### config.mk
export PLATFORM = asap7
export DESIGN_NAME = cam_lutram_updater
export DESIGN_NICKNAME = d
export VERILOG_FILES = /design/src/rtl/cam_pkg.sv /design/src/rtl/cam_lutram_updater.sv
export SDC_FILE = /design/constraint.sdc
export NUM_CORES = 1
export LEC_CHECK = 0
export BUFFER_PORTS_ARGS = -buffer_cell BUFx2_ASAP7_75t_R
export CAP_MARGIN = 10
export CORE_UTILIZATION = 44
export CORNER = WC
export CTS_CLUSTER_DIAMETER = 15
export DETAILED_ROUTE_END_ITERATION = 8
export PLACE_DENSITY = 0.84
export SETUP_SLACK_MARGIN = 2.0
export SLEW_MARGIN = 10
export SYNTH_ARGS = -nofsm -noshare
export SYNTH_HDL_FRONTEND = slang
export SYNTH_SLANG_ARGS = --single-unit
### constraint.sdc
# times in ps, capacitances in fF
create_clock -name clk -period 380 [get_ports clk]
set_input_delay 38 -clock clk [delete_from_list [all_inputs] [get_ports clk]]
set_output_delay 38 -clock clk [all_outputs]
set_load 3 [all_outputs]
### src/rtl/cam_pkg.sv
// Shared types and helpers for the LUTRAM CAM update sequencer.
package cam_pkg;

  typedef enum logic {
    OP_DELETE = 1'b0,
    OP_WRITE  = 1'b1
  } op_e;

  typedef enum logic [1:0] {
    IDLE  = 2'd0,
    SWEEP = 2'd1,
    DONE  = 2'd2
  } state_e;

  localparam int unsigned KeyMaxW = 64;

  // Slice b of a key when each slice is addressed by aw key bits.
  function automatic logic [KeyMaxW-1:0] key_slice(input logic [KeyMaxW-1:0] key,
                                                   input int unsigned       b,
                                                   input int unsigned       aw);
    logic [KeyMaxW-1:0] mask;
    mask = (KeyMaxW'(1) << aw) - KeyMaxW'(1);
    return (key >> (b * aw)) & mask;
  endfunction

endpackage

### src/rtl/cam_lutram_updater.sv
// Sweeps every LUTRAM slice address, read-modify-writing one entry's bit column
// so that the entry matches exactly its new key (write) or nothing (delete).
module cam_lutram_updater
  import cam_pkg::*;
#(
  parameter int unsigned Depth    = 64,
  parameter int unsigned Width    = 32,
  parameter int unsigned KeyWidth = 12
) (
  input  logic                                               clk,
  input  logic                                               rst,
  input  logic                                               req_valid,
  output logic                                               req_ready,
  input  logic                                               req_op,
  input  logic [$clog2(Width)-1:0]                           req_index,
  input  logic [KeyWidth-1:0]                                req_key,
  output logic                                               busy,
  output logic                                               done,
  output logic                                               ram_wen,
  output logic [$clog2(Depth)-1:0]                           ram_addr,
  output logic [KeyWidth/$clog2(Depth)-1:0][Width-1:0]       ram_din,
  input  logic [KeyWidth/$clog2(Depth)-1:0][Width-1:0]       ram_dout
);

  localparam int unsigned AW     = $clog2(Depth);
  localparam int unsigned IW     = $clog2(Width);
  localparam int unsigned Blocks = KeyWidth / AW;

  state_e              state_q, state_d;
  logic [AW-1:0]       addr_q, addr_d;
  op_e                 op_q, op_d;
  logic [IW-1:0]       index_q, index_d;
  logic [KeyWidth-1:0] key_q, key_d;
  logic [AW-1:0]       slice_k;

  // State and request latch register.
  always_ff @(posedge clk) begin
    if (rst) begin
      state_q <= IDLE;
      addr_q  <= '0;
      op_q    <= OP_DELETE;
      index_q <= '0;
      key_q   <= '0;
    end else begin
      state_q <= state_d;
      addr_q  <= addr_d;
      op_q    <= op_d;
      index_q <= index_d;
      key_q   <= key_d;
    end
  end

  // Next state, handshake and slice write datapath.
  always_comb begin
    state_d   = state_q;
    addr_d    = addr_q;
    op_d      = op_q;
    index_d   = index_q;
    key_d     = key_q;
    req_ready = 1'b0;
    busy      = 1'b0;
    done      = 1'b0;
    ram_wen   = 1'b0;
    ram_addr  = '0;
    ram_din   = ram_dout;
    slice_k   = '0;

    unique case (state_q)
      IDLE: begin
        req_ready = !rst;
        if (req_valid) begin
          op_d    = op_e'(req_op);
          index_d = req_index;
          key_d   = req_key;
          addr_d  = '0;
          state_d = SWEEP;
        end
      end
      SWEEP: begin
        addr_d = addr_q + AW'(1);
        if (addr_q == AW'(Depth - 1)) state_d = DONE;
        if (!rst) begin
          busy     = 1'b1;
          ram_wen  = 1'b1;
          ram_addr = addr_q;
          // Only the selected column changes; an out-of-range index matches no bit.
          for (int unsigned b = 0; b < Blocks; b++) begin
            slice_k = AW'(key_slice(KeyMaxW'(key_q), b, AW));
            for (int unsigned j = 0; j < Width; j++) begin
              if (index_q == IW'(j)) ram_din[b][j] = (op_q == OP_WRITE) && (addr_q == slice_k);
            end
          end
        end
      end
      DONE: begin
        done    = !rst;
        state_d = IDLE;
      end
      default: state_d = IDLE;
    endcase
  end

endmodule

Yosys cells after proc, flatten, opt, wreduce, memory -nomap -nowiden
Cells that the tools add are included.
{ "totals": {"register_bits": 26, "inputBits": 85, "elab_cells": 130} }
{ "op_classes": {"n_eq_ne": 38, "muxes": 77, "addsub": 1, "n_reduce_logical": 9} }
{ "ops": {"columns": ["op", "n"], "rows": [
  ["$mux W64", 2],
  ["$eq A5 B5 Y1 const B", 16],
  ["$mux W1", 68],
  ["$eq A5 B4 Y1 const B", 8],
  ["$eq A5 B3 Y1 const B", 4],
  ["$mux W6", 3],
  ["$eq A6 B6 Y1", 2],
  ["$pmux W6 S2", 1],
  ["$eq A5 B2 Y1 const B", 2],
  ["$add A6 B1 Y6 const B", 1],
  ["$eq A6 B6 Y1 const B", 1],
  ["$reduce_and A2 Y1", 3],
  ["$eq A5 B1 Y1 const B", 1],
  ["$logic_not A5 Y1", 1],
  ["$mux W2", 2],
  ["$ne A2 B2 Y1 const B", 2],
  ["$pmux W2 S2", 1],
  ["$eq A2 B1 Y1 const B", 1],
  ["$eq A2 B2 Y1 const B", 1],
  ["$logic_and A1 B1 Y1", 2],
  ["$logic_not A2 Y1", 1],
  ["$reduce_bool A2 Y1", 1],
  ["$logic_not A1 Y1", 1]
]} }

Depth between registers and ports, before layout
Gate-level depths: netlist of the first run.
{ "logic_depth": {"word_depth": 5, "mapped_depth": 6, "ltp_nobuf": 4} }

Worst setup path after synthesis of the first run
OpenSTA, ideal clock, no wires.
{ "synth_path": {"kind": "register -> output", "startpoint": "register state_q[1]", "endpoint": "output port ram_din[30] in the netlist's numbering", "path_stages_with_launch": 7, "t_required_ps": 342.0, "arrival_ps": 355.4, "path_slack_ps": -13.4, "cell_sequence": "DFFHQNx1 INVx2 BUFx3 OR5x1 BUFx6f OA21x2 AO21x2"} }
{ "synth_rtl": {"columns": ["item", "line", "source"], "rows": [
  ["start: declaration", "cam_lutram_updater.sv:29", "state_e state_q, state_d;"],
  ["start signal: assignment", "cam_lutram_updater.sv:45", "state_q <= state_d;"],
  ["end: declaration", "cam_lutram_updater.sv:21", "output logic [KeyWidth/$clog2(Depth)-1:0][Width-1:0] ram_din,"]
]} }

==> metrics, run 1 <==
Tcrit/Tclk final=130%; setup violators final=73; Switch Pwr=roughly 0.073 mW; die area=approximately 140 um2; largest net degree at the start of global routing=25; Crit path max-delay family=simple AND/OR/NAND/NOR gates; crit path time final=496 ps; top cell type's share of synthesized area=between 10% and 20%; clock root cell=BUFx2; RSZ-0062 raised after global routing=yes; post-DP HPWL=~950 um; f_max=just over 2 GHz; core area=between 90 and 100 um2; Die Ht=around 12 um; post-synthesis simple-gate area fraction=22.8%; CP max-delay cell=DFFHQNx1; fin. max-slew vios=0; clk slew on worst S/H paths=roughly 67 ps; crit path buf inv count=2; post-synth top area cell=DFFHQNx1; DP Cell Count=around 600; crit path max fanout=12; worst min-delay path class=in2reg; switch share=33.7%; total of max-cap violations=0; gr usage total=10.1%; CP Cell Sequence=OR2x2 > OR5x1 > BUFx6f > OA21x2 > AO21x2 > BUFx2; grt total ovfl=0; startpoint types=flip-flop; Gate Count Post-Synth=approximately 370; Synth area leaders=DFFHQNx1 (18%), AO21x2 (14%), OA21x2 (12%), OA31x2 (8.2%), BUFx2 (6.5%); worst slack, placed=-24.1 ps; sequential share of the synthesized area=between 10% and 20%; CTS max path bufs=2; Clock power frac=a little under an eighth; chip width=roughly 12 um; crit path DAT=around 460 ps; Worst setup EP type=output port; flop2flop setup slack=10 ps; final net count=around 640; Final Routed Wirelength=1.21 mm; Post-DRT Antenna Nets=0; largest family of logic cells by synthesized area=compound AO/OA/AOI/OAI gates; starting density of the core=between 40% and 50%; Async S/R FF share, synth=0%; number of global-route vias before repair=around 4000; number of I/O pins=roughly 160; Hold WS=25.0 ps; Setup CP Type=reg2out; DRC viols=0; Slew @ Worst Pin=between 100 and 150 ps; Distinct cells, synth=28; Cell Rows=36; Worst-Skew Late Latency=75 ps; relative slew slack=between 60% and 70%; diode count=0; routability congestion estimate=0.534; final clock skew=8.44 ps; synthesized cell area=42.8 um2; number of synthesized register bits=26; setup ws final=-116 ps; Primary FF master, synth=DFFHQNx1; Post-Syn Nets=between 400 and 500; fraction of layout cells with a size suffix above 1=about 76%; vias per cell=~6.6; first-pass GRT wire length=about 1.9 mm; Combinational Power Share=a little under three fifths; WL per Instance=roughly 1.9 um; Flop pwr share=between 30% and 40%; violated checks=setup timing; first-pass iteration count of the detailed router=4; CTS H-tree lvls=1; CTS tree=done; Post-Syn Area per Cell=0.117 um2; total CTS buffers=3; status=finished, violations left; yosys warns=1; xor-xnor portion of the synthesized cell area=roughly 4.6%; routed via count=roughly 4100; Leak=between 800 and 900 nW; post-synthesis compound-gate area fraction=~42%; area grow syn2layout=50.1%; clock sinks=26; P_int=0.143 mW; number of port buffers=between 150 and 200; DRT iter0 DRCs=98; setup_tns=-7308 ps; slowest stage delay, CP=between 90 and 100 ps; Worst EP required=342 ps; ratio of total power to cell area=3370 nW/um2; final hold vios=0; Final Non-Filler Cells=629; worst vdd ir=~1.5 mV; synthesized-area fraction occupied by adder cells=0%
## power groups by stage
stage	Sequential, mW	Clock, mW	Combinational, mW
detailed placement	0.0751	0	0.102
finish	0.0724	0.0245	0.120
floorplan	0.0752	0	0.0740
CTS	0.0725	0.0244	0.113
global route	0.0728	0.0265	0.124
global placement	0.0750	0	0.101
## layout by cell type (no fill, tap or decap), types with 2 or more instances in the layout
| master | netlist | final |
|---|---|---|
| XNOR2x2 | 10 | 10 |
| BUFx2 | 38 | 156 |
| OA211x2 | 19 | 19 |
| INVx1 | 13 | 12 |
| AND2x4 | 0 | 4 |
| AO21x1 | 7 | 5 |
| AOI21x1 | 4 | 4 |
| INVx2 | 2 | 2 |
| OA21x2 | 50 | 50 |
| OR4x1 | 6 | 6 |
| XNOR2x1 | 2 | 2 |
| AND3x1 | 3 | 3 |
| DFFHQNx1 | 26 | 26 |
| OR2x2 | 8 | 8 |
| AND4x1 | 3 | 3 |
| AO21x2 | 60 | 62 |
| OR3x1 | 5 | 4 |
| OA31x2 | 16 | 16 |
| NOR2x1 | 27 | 27 |
| NOR3x1 | 8 | 8 |
| AND4x2 | 2 | 2 |
| BUFx6f | 4 | 75 |
| NAND2x1 | 28 | 28 |
| OR5x1 | 5 | 5 |
| BUFx3 | 14 | 15 |
## path summary, 6_finish.rpt
path	start	end	cells past startpoint
max	index_q[4]	ram_din[30]	6
min	req_valid	addr_q[5]	4
max reg2reg	addr_q[0]	addr_q[4]	5
min reg2reg	key_q[2]	key_q[2]	2
## registers in the layout, summed over array words and instances, names as in the netlist
| register | cells |
|---|---|
| key_q | 12 |
| index_q | 5 |
| op_q | 1 |
| addr_q | 6 |
| state_q | 2 |
## timing repair
item                                   4_1_cts  5_1_grt
cloned                                       2        0
endpoints found under the hold margin        0       18
pin swaps                                    7       10
resized for setup                          112       31
setup endpoints to repair                   91       83
setup buffers                                2        7
hold buffers                                 0       18
## routing by layer
layer  wire length [um]  vias to the layer above  part of all wire (%)  global-route usage, %
M4                  182                       58                    15                   2.91
M5                   54                        0                   4.5                   3.43
M6                    0                        0                     0                      0
M7                    0                        -                     0                      0
M2                  397                     2138                    33                   22.4
M1                    -                     1653                     -                      -
M3                  576                      294                    48                   20.3
## final cells by class
| class | instances | area [um2] |
|---|---|---|
| Inverter | 15 | 0.714 |
| Clock buffer | 3 | 0.219 |
| Timing Repair Buffer | 244 | 23.5 |
| Multi-Input combinational cell | 269 | 30.1 |
| Fill cell | 432 | 31.3 |
| Tap cell | 72 | 2.10 |
| Sequential cell | 26 | 7.58 |
## synthesized netlist by cell type, types with 2 or more instances
cell type  number
AO21x2         60
OA21x2         50
BUFx2          38
NAND2x1        28
NOR2x1         27
DFFHQNx1       26
OA211x2        19
OA31x2         16
BUFx3          14
INVx1          13
XNOR2x2        10
NOR3x1          8
OR2x2           8
AO21x1          7
OR4x1           6
OR3x1           5
OR5x1           5
AND2x2          4
AOI21x1         4
BUFx6f          4
AND3x1          3
AND4x1          3
AND4x2          2
INVx2           2
XNOR2x1         2
## per-stage QoR
stage	cell area, um2	util [%]	total power, mW
finish	64.2	67.2	0.216
global route	64.2	67.2	0.223
CTS	61.3	64.1	0.210
floorplan	43.4	-	0.149
global placement	57.1	59.8	0.176
detailed placement	57.1	59.8	0.177
## cell families (layout without fill, tap and decap cells)
logic type / Yosys count / after routing
AO/OA/AOI/OAI: 157 / 157
buffers and inverters: 72 / 262
XOR/XNOR: 12 / 12
flip-flops: 26 / 26
AND/OR/NAND/NOR: 100 / 100
## tightest hold or removal path, stage by stage
cell and delay (ps):
BUFx2 22, OA21x2 34, OR3x1 27, OAI21x1 11
(Power assumes the default switching activity.)
==> run 2: changes to the inputs <==
- CORE_UTILIZATION: 44 -> 45
- CTS_BUF_LIST: default -> BUFx2_ASAP7_75t_R
- PLACE_DENSITY: 0.84 -> 0.85
- REMOVE_ABC_BUFFERS: default -> 1
- SKIP_CTS_REPAIR_TIMING: default -> 1
==> run 2 against run 1 <==
Net effect: the run still ends with setup timing unresolved; clock power rose by 8%; largest cell class unchanged; sequential power barely moved; hold slack got worse by 1.8 ps; routed wire length fell by 1.7%; non-clock buffer count fell by 8.
==> metrics, run 2 (synthesis results as in run 1) <==
Cell Rows=35; area grow syn2layout=44.9%; HP Start=req_valid; CTS max path bufs=2; Final Routed Wirelength=roughly 1.2 mm; commonest non-fill, non-tap cell in the layout=BUFx2; DP Cell Count=between 500 and 600; hold path endpoint=addr_q[5]; sequential cell area=approximately 7.6 um2; first-pass GRT wire length=1.71 mm; WL per Instance=about 1.9 um; diode count=0; Top reg by flops=key_q; Die Ht=around 12 um; RSZ-0062 raised after global routing=yes; number of global-route vias before repair=3783; Util after Layout=between 60% and 70%; final net count=636; worst slack, placed=-42.3 ps; Worst EP required=around 340 ps; Final Power=~0.21 mW; startpoint types=flip-flop; chip width=roughly 12 um; number of port buffers=~160; fraction of layout cells with a size suffix above 1=about three quarters; Setup CP Type=reg2out; total CTS buffers=3; crit path max fanout=7; Worst Reg-to-Reg Cells=7; max reg flops=12; grt total ovfl=0; final clock skew=slightly below 8 ps; number of I/O pins=approximately 160; Worst-Skew Late Latency=between 70 and 80 ps; Post-DRT Antenna Nets=0; Post-DP Area=between 50 and 60 um2; routed wl M4=around 180 um; gr usage total=around 9%; Hold WS=23.3 ps; flop2flop setup slack=-3 ps; total of max-cap violations=0; vias per cell=slightly below 7; core area=around 90 um2; crit path time final=a little over 500 ps; die area=138 um2; Final Non-Filler Cells=between 600 and 700; DRT iter0 DRCs=about 100; Slew @ Worst Pin=approximately 88 ps; ratio of total power to cell area=about 3500 nW/um2; routed via count=4182; M2 WL=roughly 380 um; CTS H-tree lvls=1; status=finished, violations left; CTS tree=done; reg-to-reg endpoint=key_q[11]; largest net degree at the start of global routing=33; worst vdd ir=1.59 mV; first-pass iteration count of the detailed router=3; worst min-delay path class=in2reg; clock sinks=26; Tcrit/Tclk final=136%; post-DP HPWL=~900 um; multi-input logic area=between 20 and 30 um2; Leak=793 nW; Reg2Reg Launch Point=state_q[0]; Worst setup EP type=output port; final hold vios=0; DRC viols=0; setup ws final=-138 ps; fin. max-slew vios=0; clk slew on worst S/H paths=69 ps; Largest regs=key_q x12, addr_q x6, index_q x5; crit path DAT=~480 ps; most frequent cells in the layout=BUFx2 (172), AO21x2 (60), BUFx6f (51); routability congestion estimate=0.550; fillcell total=about 460; Hold Path Cell Cnt=4; f_max=1.93 GHz; setup violators final=80; violated checks=setup timing; setup_tns=-8746 ps; relative slew slack=a little over 70%; clock root cell=BUFx2; routed wl M3=approximately 570 um; starting density of the core=a little under half; Design Area, Final=62.0 um2
run 2: cell count changes in the layout (fill, tap and decap cells not counted), sizes merged:
| cell | delta |
|---|---|
| BUF | -8 |
| INV | +1 |
run 2: worst max-delay path, stage by stage, from the launching register on:
cell and delay, ps:
DFFHQNx1 123, XNOR2x2 56, AND4x1 47, AND4x2 64
BUFx3 42, AO21x2 36, BUFx2 34
run 2: metal layers:
metal  track usage (%)  share of wire, %  up-vias
M4                3.10                15       70
M5                3.39               5.5        0
M3                18.3                48      291
M6                   0                 0        0
M1                   -                 -     1638
M2                20.0                32     2183
M7                   0                 0        -
run 2: how the worst max path moves through the flow:
| stage | cells after the start | endpoint | from | slack [ps] |
|---|---|---|---|---|
| 3_3_place_gp | 6 | ram_din[28] | addr_q[4] | -40 |
| 6_report | 6 | ram_din[15] | addr_q[4] | -138 |
| 5_1_grt | 6 | ram_din[15] | addr_q[4] | -150 |
| 4_1_cts | 6 | ram_din[25] | addr_q[4] | -140 |
| 3_5_place_dp | 6 | ram_din[25] | addr_q[4] | -42 |
| 2_1_floorplan | 4 | ram_din[10] | state_q[1] | -145 |
run 2: cell type report:
type / instances / share of cell area [%]
Multi-Input combinational cell: 269 / 48.1
Clock inverter: 1 / 0.0941
Timing Repair Buffer: 236 / 34.8
Tap cell: 70 / 3.29
Inverter: 15 / 1.11
Sequential cell: 26 / 12.2
Clock buffer: 3 / 0.353
run 2: power by group:
| part | leakage [nW] | total (mW) | switching (mW) | internal, mW |
|---|---|---|---|---|
| combinational | 718 | 0.115 | 0.0503 | 0.0643 |
| clock | 3.54 | 0.0264 | 0.0194 | 0.00702 |
| sequential | 71.4 | 0.0725 | 0.00372 | 0.0687 |
